===== src/rtl/frame_read_gate_pkg.sv =====
`default_nettype none
// ============================================================================
// Module      : frame_read_gate_pkg
// Description : Shared types for the frame read-release gate: per-channel
//               state encoding used by the channel controller and top level.
// Revision    : 1.0 - initial release
// ============================================================================
package frame_read_gate_pkg;

    localparam int c_ST_W = 2;

    // Per-channel read-release state; encodings are fixed so that the
    // state can be compared against software/debug views directly.
    typedef enum logic [c_ST_W-1:0] {
        ST_IDLE   = 2'b00,
        ST_FILL   = 2'b01,
        ST_STREAM = 2'b10
    } ch_state_e;

endpackage : frame_read_gate_pkg
`default_nettype wire


===== src/rtl/frame_read_gate_ch.sv =====
`default_nettype none
// ============================================================================
// Module      : frame_read_gate_ch
// Description : One buffer channel: IDLE/FILL/STREAM release FSM, occupancy
//               counter (written minus read), per-frame write counter and
//               sticky underrun/overflow flags.
// Revision    : 1.0 - initial release
// ============================================================================
module frame_read_gate_ch
    import frame_read_gate_pkg::*;
#(
    parameter int CNT_W      = 16,
    parameter int THRESH     = 512,
    parameter int FRAME_SIZE = 640
) (
    input  logic             clk_i,
    input  logic             rst_i,
    input  logic             wr_new_frame_i,
    input  logic             rd_new_frame_i,
    input  logic             wr_valid_i,
    input  logic             rd_req_i,
    output logic             rd_ack_o,
    output logic             read_en_o,
    output logic             wr_frame_done_o,
    output logic             underrun_o,
    output logic             overflow_o,
    output logic [CNT_W-1:0] occupancy_o
);

    localparam logic [CNT_W-1:0] c_THRESH  = CNT_W'(THRESH);
    localparam logic [CNT_W-1:0] c_FRAME   = CNT_W'(FRAME_SIZE);
    localparam logic [CNT_W-1:0] c_OCC_MAX = '1;
    localparam logic [CNT_W-1:0] c_ONE     = CNT_W'(1);

    ch_state_e        state_q, state_d;
    logic [CNT_W-1:0] occ_q, occ_d;
    logic [CNT_W-1:0] wr_cnt_q, wr_cnt_d;
    logic             underrun_q, underrun_d;
    logic             overflow_q, overflow_d;
    logic             done_q, done_d;

    logic             w_rd_ack;
    logic             w_wr_acc;
    logic             w_cnt_step;
    logic             w_frame_hit;

    // Reads are granted only while streaming and only when data is held.
    assign w_rd_ack = rd_req_i & (state_q == ST_STREAM) & (occ_q != '0);

    // IDLE ignores writes, except the word that arrives with the frame start.
    assign w_wr_acc = wr_valid_i & ((state_q != ST_IDLE) | wr_new_frame_i);

    // Frame complete only on the word that brings the counter to FRAME_SIZE,
    // so a saturated counter does not keep re-triggering the release.
    assign w_frame_hit = w_cnt_step & (wr_cnt_d == c_FRAME);

    // Occupancy update; a write into a full counter is dropped and flagged
    // unless a read in the same cycle makes room for it.
    always_comb begin
        occ_d      = occ_q;
        overflow_d = overflow_q;
        if (w_wr_acc && !w_rd_ack) begin
            if (occ_q == c_OCC_MAX) begin
                overflow_d = 1'b1;
            end else begin
                occ_d = occ_q + c_ONE;
            end
        end else if (!w_wr_acc && w_rd_ack) begin
            occ_d = occ_q - c_ONE;
        end
    end

    // Per-frame write counter; a word coincident with the frame start is word 1.
    always_comb begin
        wr_cnt_d   = wr_cnt_q;
        w_cnt_step = 1'b0;
        if (wr_new_frame_i) begin
            wr_cnt_d   = w_wr_acc ? c_ONE : '0;
            w_cnt_step = w_wr_acc;
        end else if (w_wr_acc && (wr_cnt_q != c_FRAME)) begin
            wr_cnt_d   = wr_cnt_q + c_ONE;
            w_cnt_step = 1'b1;
        end
        done_d = w_frame_hit;
    end

    // Release FSM; underrun drops back to FILL so the buffer re-primes.
    always_comb begin
        state_d    = state_q;
        underrun_d = rd_new_frame_i ? 1'b0 : underrun_q;
        case (state_q)
            ST_IDLE: begin
                if (wr_new_frame_i) begin
                    state_d = ST_FILL;
                end
            end
            ST_FILL: begin
                if ((occ_d >= c_THRESH) || w_frame_hit) begin
                    state_d = ST_STREAM;
                end
            end
            ST_STREAM: begin
                if (rd_req_i && (occ_q == '0)) begin
                    underrun_d = 1'b1;
                    state_d    = ST_FILL;
                end
            end
            default: begin
                state_d = ST_IDLE;
            end
        endcase
    end

    // State and counter registers; reset discards any in-flight frame.
    always_ff @(posedge clk_i or posedge rst_i) begin
        if (rst_i) begin
            state_q    <= ST_IDLE;
            occ_q      <= '0;
            wr_cnt_q   <= '0;
            underrun_q <= 1'b0;
            overflow_q <= 1'b0;
            done_q     <= 1'b0;
        end else begin
            state_q    <= state_d;
            occ_q      <= occ_d;
            wr_cnt_q   <= wr_cnt_d;
            underrun_q <= underrun_d;
            overflow_q <= overflow_d;
            done_q     <= done_d;
        end
    end

    assign rd_ack_o        = w_rd_ack;
    assign read_en_o       = (state_q == ST_STREAM);
    assign wr_frame_done_o = done_q;
    assign underrun_o      = underrun_q;
    assign overflow_o      = overflow_q;
    assign occupancy_o     = occ_q;

endmodule : frame_read_gate_ch
`default_nettype wire


===== src/rtl/frame_read_gate.sv =====
`default_nettype none
// ============================================================================
// Module      : frame_read_gate
// Description : Multi-channel read-release controller for the frame buffer.
//               Holds each channel's read side off until a prefill level or
//               a full frame has been written; channels are independent.
// Revision    : 1.0 - initial release
// ============================================================================
module frame_read_gate
    import frame_read_gate_pkg::*;
#(
    parameter int NUM_CH     = 2,
    parameter int CNT_W      = 16,
    parameter int THRESH     = 512,
    parameter int FRAME_SIZE = 640
) (
    input  logic                    ctrl_clk,
    input  logic                    reset,
    input  logic [NUM_CH-1:0]       wr_new_frame,
    input  logic [NUM_CH-1:0]       rd_new_frame,
    input  logic [NUM_CH-1:0]       wr_valid,
    input  logic [NUM_CH-1:0]       rd_req,
    output logic [NUM_CH-1:0]       rd_ack,
    output logic [NUM_CH-1:0]       read_en,
    output logic [NUM_CH-1:0]       wr_frame_done,
    output logic [NUM_CH-1:0]       underrun,
    output logic [NUM_CH-1:0]       overflow,
    output logic [NUM_CH*CNT_W-1:0] occupancy
);

    // One independent controller per channel; the top only slices buses.
    generate
        for (genvar g = 0; g < NUM_CH; g++) begin : g_ch
            frame_read_gate_ch #(
                .CNT_W      (CNT_W),
                .THRESH     (THRESH),
                .FRAME_SIZE (FRAME_SIZE)
            ) u_ch (
                .clk_i           (ctrl_clk),
                .rst_i           (reset),
                .wr_new_frame_i  (wr_new_frame[g]),
                .rd_new_frame_i  (rd_new_frame[g]),
                .wr_valid_i      (wr_valid[g]),
                .rd_req_i        (rd_req[g]),
                .rd_ack_o        (rd_ack[g]),
                .read_en_o       (read_en[g]),
                .wr_frame_done_o (wr_frame_done[g]),
                .underrun_o      (underrun[g]),
                .overflow_o      (overflow[g]),
                .occupancy_o     (occupancy[g*CNT_W +: CNT_W])
            );
        end
    endgenerate

endmodule : frame_read_gate
`default_nettype wire


===== config.mk =====
export PLATFORM = ihp-sg13g2
export DESIGN_NAME = frame_read_gate
export DESIGN_NICKNAME = d
export VERILOG_FILES = /design/src/rtl/frame_read_gate_pkg.sv /design/src/rtl/frame_read_gate_ch.sv /design/src/rtl/frame_read_gate.sv
export SDC_FILE = /design/constraint.sdc
export NUM_CORES = 1
export LEC_CHECK = 0
export BUFFER_PORTS_ARGS = -buffer_cell sg13g2_buf_1
export CORE_AREA = 20 20 148 151
export CTS_BUF_LIST = sg13g2_buf_16
export CTS_CLUSTER_SIZE = 6
export DETAILED_ROUTE_END_ITERATION = 8
export DIE_AREA = 0 0 168 171
export PLACE_DENSITY_LB_ADDON = 0.08
export SYNTH_ARGS = -nofsm -noshare
export SYNTH_HDL_FRONTEND = slang
export SYNTH_SLANG_ARGS = --single-unit

===== constraint.sdc =====
create_clock -name ctrl_clk -period 3.1 [get_ports ctrl_clk]
set_clock_uncertainty 0.1 [all_clocks]
set_input_delay 0.155 -clock ctrl_clk [delete_from_list [all_inputs] [get_ports ctrl_clk]]
set_output_delay 0.155 -clock ctrl_clk [all_outputs]
set_load 0.02 [all_outputs]

# [Yosys cells after proc, flatten, opt, wreduce, memory -nomap -nowiden]
# Index checks and enable logic that the tools add are counted.
[classes] reduce_logical=26 n_eq_ne=16 n_addsub=6 muxes=30 n_bitwise=10 order_cmp=2
[ops] cell="$mux 16" n=10
[ops] cell="$add 16x1->16 const B" n=4
[ops] cell="$eq 16x10->1 const B" n=2
[ops] cell="$eq 16x16->1 const B" n=2
[ops] cell="$ge 16x10->1 const B" n=2
[ops] cell="$logic_not 16->1" n=2
[ops] cell="$ne 16x10->1 const B" n=2
[ops] cell="$reduce_bool 16->1" n=2
[ops] cell="$sub 16x1->16 const B" n=2
[ops] cell="$mux 1" n=12
[ops] cell="$mux 2" n=6
[ops] cell="$pmux 2 s3" n=2
[ops] cell="$and 1x1->1" n=8
[ops] cell="$logic_and 1x1->1" n=8
[ops] cell="$ne 2x2->1 const B" n=4
[ops] cell="$reduce_and 3->1" n=2
[ops] cell="$eq 2x1->1 const B" n=2
[ops] cell="$eq 2x2->1 const B" n=2
[ops] cell="$logic_not 1->1" n=4
[ops] cell="$logic_not 2->1" n=2
[ops] cell="$ne 2x1->1 const B" n=2
[ops] cell="$reduce_and 2->1" n=2
[ops] cell="$reduce_bool 2->1" n=2
[ops] cell="$logic_or 1x1->1" n=2
[ops] cell="$or 1x1->1" n=2
[totals] elab_cells=102 output_inout_bits=42 regBits=74 inputBits=10

# [Depth between registers and ports, before layout]
# Gate-level depths: netlist of the first run.
[logic_depth] word_depth=11 ltp_mapped=11 depth_no_buf=7

# [Hierarchy]
# A second synthesis of the first run with hierarchy kept.
[hier_totals] hier_cells=542 hier_area_um2=8262.4
[by_module_without_submodules] module="frame_read_gate_ch" cells_each=271 n_inst=2 seq_area_each_um2=1812.6 area_per_inst_um2=4131.2

# [Least setup slack after synthesis of the first run]
# No wires, ideal clock.
[synth_timing] kind="register to register" startpoint="reg g_ch[1].u_ch.occ_q[8]" endpoint="reg g_ch[1].u_ch.occ_q[5]" path_stages_with_launch=12 required_ns=2.881 synth_period_minus_slack_ns=1.774 t_arrival_ns=1.554 path_slack_ns=1.326 cell_sequence="dfrbpq_1 > buf_16 > nor4_2 > nand4_1 > buf_4 > o21ai_1 > buf_4 > buf_16 > nand4_1 > mux2_1 > xnor2_1 > or2_1"
[synth_between] elab_chain_cells=5
[synth_rtl] item="start: declaration" line_no="frame_read_gate_ch.sv:36" rtl="logic [CNT_W-1:0] occ_q, occ_d;"
[synth_rtl] item="start signal: assignment" line_no="frame_read_gate_ch.sv:118" rtl="occ_q <= '0;"
[synth_rtl] item="start signal: assignment" line_no="frame_read_gate_ch.sv:125" rtl="occ_q <= occ_d;"
[synth_rtl] item="$reduce_bool 16->1" line_no="frame_read_gate_ch.sv:48" rtl="assign w_rd_ack = rd_req_i & (state_q == ST_STREAM) & (occ_q != '0);"
[synth_rtl] item="$and 1x1->1" line_no="frame_read_gate_ch.sv:48"
[synth_rtl] item="$logic_and 1x1->1 / $logic_not 1->1 (equally long branches)" line_no="frame_read_gate_ch.sv:68, frame_read_gate_ch.sv:62"
[synth_rtl] item="$mux 16 / $logic_and 1x1->1 (equally long branches)" line_no="frame_read_gate_ch.sv:68, frame_read_gate_ch.sv:62"
[synth_rtl] item="$mux 16 *" line_no="frame_read_gate_ch.sv:62" rtl="if (w_wr_acc && !w_rd_ack) begin"
[synth_rtl] item="named net g_ch[1].u_ch.occ_d[5]" line_no="frame_read_gate_ch.sv:36"
# The timed path passes the listed nets; every way through them passes the cells marked *.
# A chain may end at the register's enable or synchronous reset.

# [Worst setup path after layout of the first run]
[layout_timing] startpoint="reg g_ch[1].u_ch.occ_q[9]" endpoint="reg g_ch[1].u_ch.state_q[0]"
[layout_between] elab_chain_cells=9
[layout_rtl] item="branches (longest 4 deep; another with $sub 16x1->16)"
[layout_rtl] item="$mux 16 *" line_no="frame_read_gate_ch.sv:62"
[layout_rtl] item="named net g_ch[1].u_ch.occ_d[13]" line_no="frame_read_gate_ch.sv:36"
[layout_rtl] item="$ge 16x10->1 *" line_no="frame_read_gate_ch.sv:98" rtl="if ((occ_d >= c_THRESH) || w_frame_hit) begin"
[layout_rtl] item="$logic_or 1x1->1 *" line_no="frame_read_gate_ch.sv:98"
[layout_rtl] item="$ne 2x1->1 (no line) *"
[layout_rtl] item="$reduce_and 3->1 (no line) *"
[layout_rtl] item="end signal: assignment" line_no="frame_read_gate_ch.sv:124" rtl="state_q <= state_d;"
[layout_rtl] item="end: declaration" line_no="frame_read_gate_ch.sv:35" rtl="ch_state_e state_q, state_d;"
# Mark *: on every way through the listed nets, which the timed path passes.

==> flow_summary.toml, run 1 <==
[sta]
period_share_pct = 69.7
setup_tns_ns = 0
finalHoldViolCount = 0
post-route-min-period_ns = 2.16
setup_viol = 0
rsz0062_at_grt = "false"
slew_headroom_pct = 81.2
drv_fanout = 1
slew_violations = 0
timing.final.ws_setup_ns = 0.938
worst_pin_slew_ns = 0.472
max_freq_ghz = 0.463

[cells_and_area]
final_layout_size_suffix_gt1_share_pct = 4.64
layout_common_cells = "83 x buf_1, 74 x dfrbpq_1, 65 x nor2_1, 51 x nand2_1"
final_area_um2 = 9650
nNetsFinal = 652
layout_commonest_cell = "buf_1"
area_growth_pct = 9.04
antenna_cells = 0
fin_cells = 646

[floorplan]
die_h_um = 171
nWellTaps = 0
pin_count = 52
die_w_um = 168
rows = 33
fp.coreArea_um2 = 15900
die_area_um2 = 28700
start_util_pct = 55.6

[clock_tree]
post_cts_resized = 0
insertion_delay_ns = 0.21
cts_tree = "built"
root_buffer = "buf_16"
clk_pin_slew_ns = 0.02
numCtsBuffers = 17
ctsHoldBuffers = 0
post-cts-setup-buffers = 0
cts_sinks = 74
htreeDepth = 4
cts_buffer_depth = 2

[placed_design]
gp_congestion = 0.497
io_buffers = 51
hpwlAfterDp_mm = 12.2
dpl_worst_slack_ns = 1.01
dpl.cell_count = 623
placed_cell_area_um2 = 8850

[yosys]
ys_seq_elements = 74
ys_seq_area_share_pct = 41.0
yosysWarnings = 1
synth_top_area_share_pct = 41.0
yosysUniqueCellTypes = 33
synth_ff_type = "dfrbpq_1"
syn_inst = 596
syn_nets = 606
post-synth-top-area-cell = "dfrbpq_1"
yosys-top-cells-area = "dfrbpq_1 41%, nor2_1 5.3%, nand2_1 4.2%, nand4_1 3.9%, xor2_1 3.6%"
avgSynthCellArea_um2 = 14.9
synth_area_um2 = 8850

[routing]
drc = 0
dr_total_vias = 4207
drt_wl_total_mm = 15.8
viasPerCell = 6.51
antenna_left = 0
drt_iter0_drc = 242
drt_pass1_iterations = 4
wl_per_cell_um = 24.5

[pwr]
powerDensity_nw_per_um2 = 364
power.leakage_nw = 435
irDropWorstVdd_v = 0.00596

[global_routing]
use_metal2_pct = 20.2
grt_max_degree = 17
grt.total_usage_pct = 7.80
grt_remaining_overflow = 0
grt_use_metal3_pct = 12.1
grt.metal4_usage_pct = 0
grt_pass1_vias = 4258
antenna_found_initial = 0
grt_pass1_wl_mm = 26.2
grt_busiest_layer = "Metal2"

[worst_setup_path]
setup.worst_path.class = "reg2reg"
crit_arrival_ns = 2.16
cp-end-kind = "register"
crit_fanout = 8
start_kind = "register"
required_ns = 3.10

[job]
cap_viol_max_count = 0

[run_status]
violations = "fanout limit"
status = "complete, but fails checks"

[worst_hold_path]
hold_class = "in2reg"
==> area by class of cell <==
type                    instances  area (um2)
fillers                       876        6280
multi-input cells             439        4470
flip-flops and latches         74        3630
clock buffers                  17         771
repair buffers                 84         611
inverters                      26         142
clock inverters                 6        32.7
==> cells in the mapped netlist (4+ instances only) <==
| cell type | instances |
|---|---|
| a21o_1 | 7 |
| a21oi_1 | 27 |
| a221oi_1 | 10 |
| a22oi_1 | 6 |
| and2_1 | 17 |
| and3_1 | 9 |
| and4_1 | 5 |
| buf_1 | 31 |
| buf_2 | 14 |
| buf_4 | 7 |
| dfrbpq_1 | 74 |
| inv_1 | 26 |
| mux2_1 | 4 |
| nand2_1 | 51 |
| nand2b_1 | 16 |
| nand3_1 | 25 |
| nand4_1 | 32 |
| nor2_1 | 65 |
| nor2b_1 | 14 |
| nor3_1 | 27 |
| nor4_1 | 16 |
| nor4_2 | 8 |
| o21ai_1 | 28 |
| or2_1 | 10 |
| or3_1 | 9 |
| or4_1 | 4 |
| xnor2_1 | 20 |
| xor2_1 | 22 |
==> state kept, by name, summed over array words and instances, names as in the netlist <==
| register | count |
|---|---|
| g_ch.u_ch.overflow_o | 2 |
| g_ch.u_ch.wr_frame_done_o | 2 |
| g_ch.u_ch.wr_cnt_q | 32 |
| g_ch.u_ch.underrun_o | 2 |
| g_ch.u_ch.occupancy_o | 32 |
| g_ch.u_ch.state_q | 4 |
==> worst max-delay path, stage by stage (launching register included) <==
cell and delay [ns]:
dfrbpq_1 0.24, nor4_2 0.26, nand4_1 0.35, o21ai_1 0.31, buf_1 0.20, nand3_1 0.13, a221oi_1 0.25, nor4_2 0.09
a21o_1 0.12
==> worst paths after layout <==
path                       cells past startpoint                                  start                                      to  slack (ns)
max                                            8  g_ch[1].u_ch.occupancy_o[9]$_DFF_PP0_     g_ch[1].u_ch.state_q[0]$_DFFE_PP0P_        0.94
min                                            3                        rd_new_frame[0]       g_ch[0].u_ch.underrun_o$_DFF_PP0_        0.04
max reg2reg                                    8  g_ch[1].u_ch.occupancy_o[9]$_DFF_PP0_     g_ch[1].u_ch.state_q[0]$_DFFE_PP0P_        0.94
min reg2reg                                    2      g_ch[0].u_ch.underrun_o$_DFF_PP0_       g_ch[0].u_ch.underrun_o$_DFF_PP0_        0.20
max in group asynchronous                      6                                  reset  g_ch[0].u_ch.occupancy_o[13]$_DFF_PP0_        1.95
min in group asynchronous                      2                                  reset      g_ch[1].u_ch.wr_cnt_q[5]$_DFF_PP0_        0.11
==> power breakdown <==
group | switching, mW | internal (mW)
logic | 0.463 | 0.275
registers | 0.139 | 1.51
clock network | 0.327 | 0.796
total | 0.928 | 2.58
==> cells by family (layout without fill, tap and decap cells) <==
kind of cell,Yosys count,count (layout),share of synthesized area (%)
multiplexers,4,4,0.820
AO/OA/AOI/OAI,79,79,9.18
flip-flops,74,74,41.0
XOR/XNOR,42,42,6.89
AND/OR/NAND/NOR,314,314,33.6
buffers and inverters,83,133,8.55
==> layer usage <==
| layer | routed length [um] | up-vias |
|---|---|---|
| Metal2 | 8240 | 1913 |
| Metal5 | 0 | - |
| Metal3 | 7230 | 83 |
| Metal4 | 383 | 0 |
| Metal1 | - | 2211 |
==> metrics by stage <==
stage                     power [mW]  hold slack (ns)  utilization, %
after floorplan                 2.27            0.161               -
after global placement          2.38            0.180            55.5
after detailed placement        2.40            0.186            55.5
after CTS                       3.54           0.0256            60.6
after global routing            3.67           0.0383            60.6
final                           3.51           0.0413            60.6
(Power assumes the default switching activity.)
==> run 2: changes to the inputs <==
==> constraint.sdc (replaced) <==
create_clock -name ctrl_clk -period 2 [get_ports ctrl_clk]
set_clock_uncertainty 0.1 [all_clocks]
set_input_delay 0.1 -clock ctrl_clk [delete_from_list [all_inputs] [get_ports ctrl_clk]]
set_output_delay 0.1 -clock ctrl_clk [all_outputs]
set_load 0.02 [all_outputs]
==> run 2 against run 1 <==
The run still ends with fanout limit unresolved. Sequential share of layout area down 0.63 points. Wire length up 0.56%. Non-clock buffer count up 19.
==> flow_summary.toml, run 2 (synthesis gave the netlist of run 1 again) <==
[floorplan]
die_h_um = 171
die_w_um = 168
fp.coreArea_um2 = 15900
die_area_um2 = 28700
start_util_pct = 55.6
nWellTaps = 0
rows = 33
pin_count = 52

[pwr]
power.internal_mw = 4.01
power.leakage_nw = 432
irDropWorstVdd_v = 0.0122
power.switching_mw = 1.45
comb_power_share_pct = 21.5
powerDensity_nw_per_um2 = 557
swShare_pct = 26.6
seq_power_share_pct = 46.6
pwr-share-clk_pct = 31.9

[sta]
fin_hold_ws_ns = 0.0376
timing.final.ws_setup_ns = 0.138
slew_headroom_pct = 87.0
finalHoldViolCount = 0
post-route-min-period_ns = 1.86
worst_pin_slew_ns = 0.327
setup_tns_ns = 0
setup_viol = 0
drv_fanout = 1
max_freq_ghz = 0.537
slew_violations = 0
period_share_pct = 93.1
rsz0062_at_grt = "false"

[global_routing]
antenna_found_initial = 0
grt_remaining_overflow = 0
grt_pass1_vias = 4179
grt_max_degree = 17
grt_pass1_wl_mm = 25.6
grt.total_usage_pct = 7.60

[clock_tree]
cts_tree = "built"
htreeDepth = 4
cts_buffer_depth = 2
clk_pin_slew_ns = 0.02
insertion_delay_ns = 0.21
cts_sinks = 74
root_buffer = "buf_16"
numCtsBuffers = 17

[routing]
antenna_left = 0
dr_total_vias = 4294
drc = 0
drt_pass1_iterations = 4
drt_wl_total_mm = 15.9
drt_iter0_drc = 221
viasPerCell = 6.46
wl_per_cell_um = 24.0

[run_status]
status = "complete, but fails checks"
violations = "fanout limit"

[job]
cap_viol_max_count = 0

[placed_design]
hpwlAfterDp_mm = 12.2
gp_congestion = 0.497
dpl_worst_slack_ns = 0.146
io_buffers = 51

[worst_setup_path]
crit_arrival_ns = 1.85
cp-end-kind = "register"
required_ns = 1.99
crit_fanout = 8
setup.worst_path.class = "reg2reg"
start_kind = "register"

[cells_and_area]
fill_cells = 844
regArea_um2 = 3630
area_growth_pct = 10.9
final_layout_size_suffix_gt1_share_pct = 4.66
layout_commonest_cell = "buf_1"
antenna_cells = 0
layout_common_cells = "100 x buf_1, 74 x dfrbpq_1, 65 x nor2_1, 51 x nand2_1"
nNetsFinal = 671
multi_input_area_um2 = 4480

[worst_hold_path]
hold_class = "in2reg"
[run 2: cell type report]
class                      count  share of cell area [%]
clock inverter                 6                   0.333
inverter                      26                    1.44
clock buffer                  17                    7.86
multi-input combinational    439                    45.6
timing repair buffer         103                    7.82
sequential                    74                    36.9
[run 2: power by group through the flow]
stage | clock [mW] | combinational, mW | sequential, mW
5_1_grt | 1.81 | 1.30 | 2.58
2_1_floorplan | 0 | 0.938 | 2.58
4_1_cts | 1.76 | 1.18 | 2.54
3_5_place_dp | 0 | 1.17 | 2.56
6_report | 1.74 | 1.18 | 2.55
3_3_place_gp | 0 | 1.15 | 2.55
[run 2: worst paths after layout]
check	from	to	slack [ns]	cells after the start
setup / recovery	g_ch[0].u_ch.occupancy_o[6]$_DFF_PP0_	g_ch[0].u_ch.state_q[0]$_DFFE_PP0P_	0.14	8
hold / removal	rd_req[1]	g_ch[1].u_ch.underrun_o$_DFF_PP0_	0.04	3
setup reg to reg	g_ch[0].u_ch.occupancy_o[6]$_DFF_PP0_	g_ch[0].u_ch.state_q[0]$_DFFE_PP0P_	0.14	8
hold reg to reg	g_ch[1].u_ch.underrun_o$_DFF_PP0_	g_ch[1].u_ch.underrun_o$_DFF_PP0_	0.19	2
max in group asynchronous	reset	g_ch[0].u_ch.occupancy_o[11]$_DFF_PP0_	1.16	4
min in group asynchronous	reset	g_ch[1].u_ch.overflow_o$_DFFE_PP0P_	0.08	2
[run 2: per-stage QoR]
| step | cell area [um2] | total power, mW | utilization, % | instances |
|---|---|---|---|---|
| 6_report | 9810 | 5.46 | 61.6 | 665 |
| 5_1_grt | 9810 | 5.69 | 61.6 | 665 |
| 4_1_cts | 9780 | 5.48 | 61.4 | 661 |
| 3_5_place_dp | 8940 | 3.72 | 56.1 | 636 |
| 3_3_place_gp | 8940 | 3.70 | 56.1 | 636 |
| 2_1_floorplan | 8850 | 3.52 | - | 596 |
[run 2: layer usage]
layer,wire (um),global-route usage [%]
Metal4,317,0
Metal5,0,0
Metal2,8300,19.1
Metal3,7320,12.2
[run 2: worst max-delay path, stage by stage, from the launching register on]
cell	delay, ns
dfrbpq_1	0.22
or4_1	0.24
nor4_1	0.21
a21o_1	0.21
buf_1	0.19
and3_1	0.16
nor3_1	0.05
nor3_1	0.18
a21o_1	0.17
[run 2: repair_timing]
action	in CTS	in global routing
setup buffers	0	4
hold buffers	2	0
setup endpoints to repair	0	3
resized for setup	0	1
endpoints found under the hold margin	2	0
==> run 3: changes to the inputs <==
--- a/config.mk
+++ b/config.mk
@@ -5,12 +5,13 @@
 export SDC_FILE = /design/constraint.sdc
 export NUM_CORES = 1
 export LEC_CHECK = 0
+export ABC_AREA = 1
 export BUFFER_PORTS_ARGS = -buffer_cell sg13g2_buf_1
-export CORE_AREA = 20 20 148 151
+export CORE_AREA = 18 18 141 144
 export CTS_BUF_LIST = sg13g2_buf_16
 export CTS_CLUSTER_SIZE = 6
 export DETAILED_ROUTE_END_ITERATION = 8
-export DIE_AREA = 0 0 168 171
+export DIE_AREA = 0 0 159 162
 export PLACE_DENSITY_LB_ADDON = 0.08
 export SYNTH_ARGS = -nofsm -noshare
 export SYNTH_HDL_FRONTEND = slang
==> run 3 against run 2 <==
The run ends with fanout limit, setup timing unresolved. Total power is 4.5% higher. Sequential power hardly changed. Combinational power is 20% higher. Sequential share of layout area is 0.65 points lower. Maximum frequency is 8.7% lower. Register-to-register slack worse by 0.18 ns. Wire length is 5.3% lower. Flip-flop and latch count stayed put. Clock-buffer cell count stayed put. Largest cell class unchanged.
==> flow_summary.toml, run 3 <==
[floorplan]
start_util_pct = 53.1
die_area_um2 = 25800
fp.coreArea_um2 = 15300
die_h_um = 162
die_w_um = 159
rows = 33
nWellTaps = 0
pin_count = 52

[clock_tree]
cts_buffer_depth = 2
htreeDepth = 4
root_buffer = "buf_16"
insertion_delay_ns = 0.22
clk_pin_slew_ns = 0.02
cts_tree = "built"
numCtsBuffers = 17
cts_sinks = 74

[sta]
drv_fanout = 1
worst_pin_slew_ns = 0.270
slew_violations = 0
setup_viol = 4
rsz0062_at_grt = "true"
timing.final.ws_setup_ns = -0.0382
slew_headroom_pct = 89.2
setup_tns_ns = -0.0813
post-route-min-period_ns = 2.04
max_freq_ghz = 0.491
period_share_pct = 102
finalHoldViolCount = 0

[cells_and_area]
final_area_um2 = 10100
area_growth_pct = 24.6
layout_common_cells = "154 x buf_1, 98 x inv_1, 77 x nand2_1, 69 x nor2_1, 53 x dfrbpq_1"
fill_cells = 795
final_layout_size_suffix_gt1_share_pct = 14.7
antenna_cells = 0
layout_commonest_cell = "buf_1"
nNetsFinal = 774

[run_status]
status = "complete, but fails checks"
violations = "fanout limit, setup timing"

[global_routing]
grt_pass1_vias = 4320
grt.total_usage_pct = 8.14
antenna_found_initial = 0
grt_max_degree = 17
grt_remaining_overflow = 0
grt_pass1_wl_mm = 24.9

[routing]
wl_per_cell_um = 19.7
viasPerCell = 5.53
dr_total_vias = 4249
drc = 0
drt_wl_total_mm = 15.1
antenna_left = 0
drt_iter0_drc = 215
drt_pass1_iterations = 4

[pwr]
powerDensity_nw_per_um2 = 565
irDropWorstVdd_v = 0.0167
power.leakage_nw = 380

[worst_setup_path]
setup.worst_path.class = "reg2reg"
crit_fanout = 4
start_kind = "register"
cp-end-kind = "register"
crit_arrival_ns = 2.03
required_ns = 1.99

[job]
cap_viol_max_count = 0

[yosys]
yosysUniqueCellTypes = 29
synth_commonest_cells = "94 x inv_1, 87 x nand2_1, 82 x nor2_1"
ys_seq_elements = 74
post-synth-top-area-cell = "dfrbpq_1"
yosysWarnings = 1
synth_area_um2 = 8100
ys_seq_area_share_pct = 44.7
yosys-top-cells-area = "dfrbpq_1 45%, nand2_1 7.8%, nor2_1 7.3%, inv_1 6.3%, xnor2_1 4.1%"
synth_ff_type = "dfrbpq_1"
avgSynthCellArea_um2 = 13.4
syn_inst = 605
syn_nets = 615
synth_top_area_share_pct = 44.7
yosysMostFrequentCell = "inv_1"

[placed_design]
hpwlAfterDp_mm = 11.6
placed_cell_area_um2 = 8930
io_buffers = 51
gp_congestion = 0.512

[worst_hold_path]
hold_class = "in2reg"
[run 3: cell count changes after synthesis, sizes merged, moves of 13 or more]
cell   previous run  this run
inv              26       101
nor4             24         3
nand4            32         9
nor3             30        43
nor2             65        92
xor2             22         2
buf              57        18
nand2            51        99
[run 3: worst max-delay path, cell delays in order (launching register included)]
cell and delay [ns]:
dfrbpq_2 0.20, inv_4 0.03, nor2_2 0.03, nand2_2 0.03, nor2_2 0.03, nand2_2 0.03, nand4_1 0.16, nor3_2 0.14
nand4_1 0.17, nor3_2 0.15, nand4_1 0.14, buf_2 0.12, nor3_2 0.15, inv_1 0.07, nand2b_1 0.05, nand3_1 0.11
nand2_2 0.06, nand2_2 0.06, nand3_1 0.04, nand2_1 0.04
[run 3: logic make-up (layout without fill, tap and decap cells)]
| group | Yosys count | after routing | synth area share [%] |
|---|---|---|---|
| XOR/XNOR | 25 | 25 | 4.48 |
| buffers and inverters | 119 | 282 | 8.80 |
| AND/OR/NAND/NOR | 317 | 317 | 33.7 |
| flip-flops | 74 | 74 | 44.7 |
| AO/OA/AOI/OAI | 70 | 70 | 8.28 |
[run 3: final cells by class]
cell class              instances  area [um2]  area share, %
multi-input cells             412        3890           38.5
repair buffers                158        1170           11.6
clock inverters                 6        32.7          0.324
inverters                     101         573           5.68
flip-flops and latches         74        3660           36.3
clock buffers                  17         771           7.64
[run 3: report_power, final]
| part | internal, mW | switching, mW |
|---|---|---|
| Sequential | 2.40 | 0.143 |
| Clock | 1.23 | 0.510 |
| Combinational | 0.532 | 0.890 |
[run 3: stage by stage]
step / power [mW] / utilization (%) / hold slack [ns] / instances / setup WS (ns)
floorplan: 3.50 / - / 0.0809 / 605 / -0.0525
global placement: 3.91 / 58.5 / 0.147 / 718 / 0.0262
detailed placement: 3.94 / 58.5 / 0.149 / 718 / -0.0673
CTS: 5.72 / 64.3 / 0.0778 / 748 / 0.000603
global route: 5.99 / 66.1 / 0.107 / 768 / -0.247
finish: 5.71 / 66.1 / 0.0961 / 768 / -0.0382
[run 3: final timing paths]
check	cells past startpoint	start	slack, ns	endpoint
max in group asynchronous	4	reset	1.16	g_ch[0].u_ch.occupancy_o[10]$_DFF_PP0_
min	5	wr_valid[0]	0.1	g_ch[0].u_ch.wr_cnt_q[0]$_DFF_PP0_
max	19	g_ch[1].u_ch.wr_cnt_q[9]$_DFF_PP0_	-0.04	g_ch[1].u_ch.state_q[1]$_DFFE_PP0P_
max reg2reg	19	g_ch[1].u_ch.wr_cnt_q[9]$_DFF_PP0_	-0.04	g_ch[1].u_ch.state_q[1]$_DFFE_PP0P_
min in group asynchronous	2	reset	0.11	g_ch[0].u_ch.wr_cnt_q[13]$_DFF_PP0_
min reg2reg	1	g_ch[0].u_ch.overflow_o$_DFFE_PP0P_	0.18	g_ch[0].u_ch.overflow_o$_DFFE_PP0P_
[run 3: repair_timing]
item | CTS | global route
resized for setup | 3 | 45
setup buffers | 5 | 20
pin swaps | 0 | 22
endpoints found under the setup margin | 3 | 15
hold buffers | 2 | 0
endpoints found under the hold margin | 2 | 0
[run 3: routing by layer]
layer | vias up | wire length, um | GRT usage [%] | part of all wire, %
Metal1 | 2302 | - | - | -
Metal2 | 1868 | 8150 | 21.1 | 54
Metal3 | 77 | 6470 | 12.5 | 43
Metal4 | 2 | 476 | 0.0895 | 3.2
Metal5 | - | 4 | 0 | 0.027
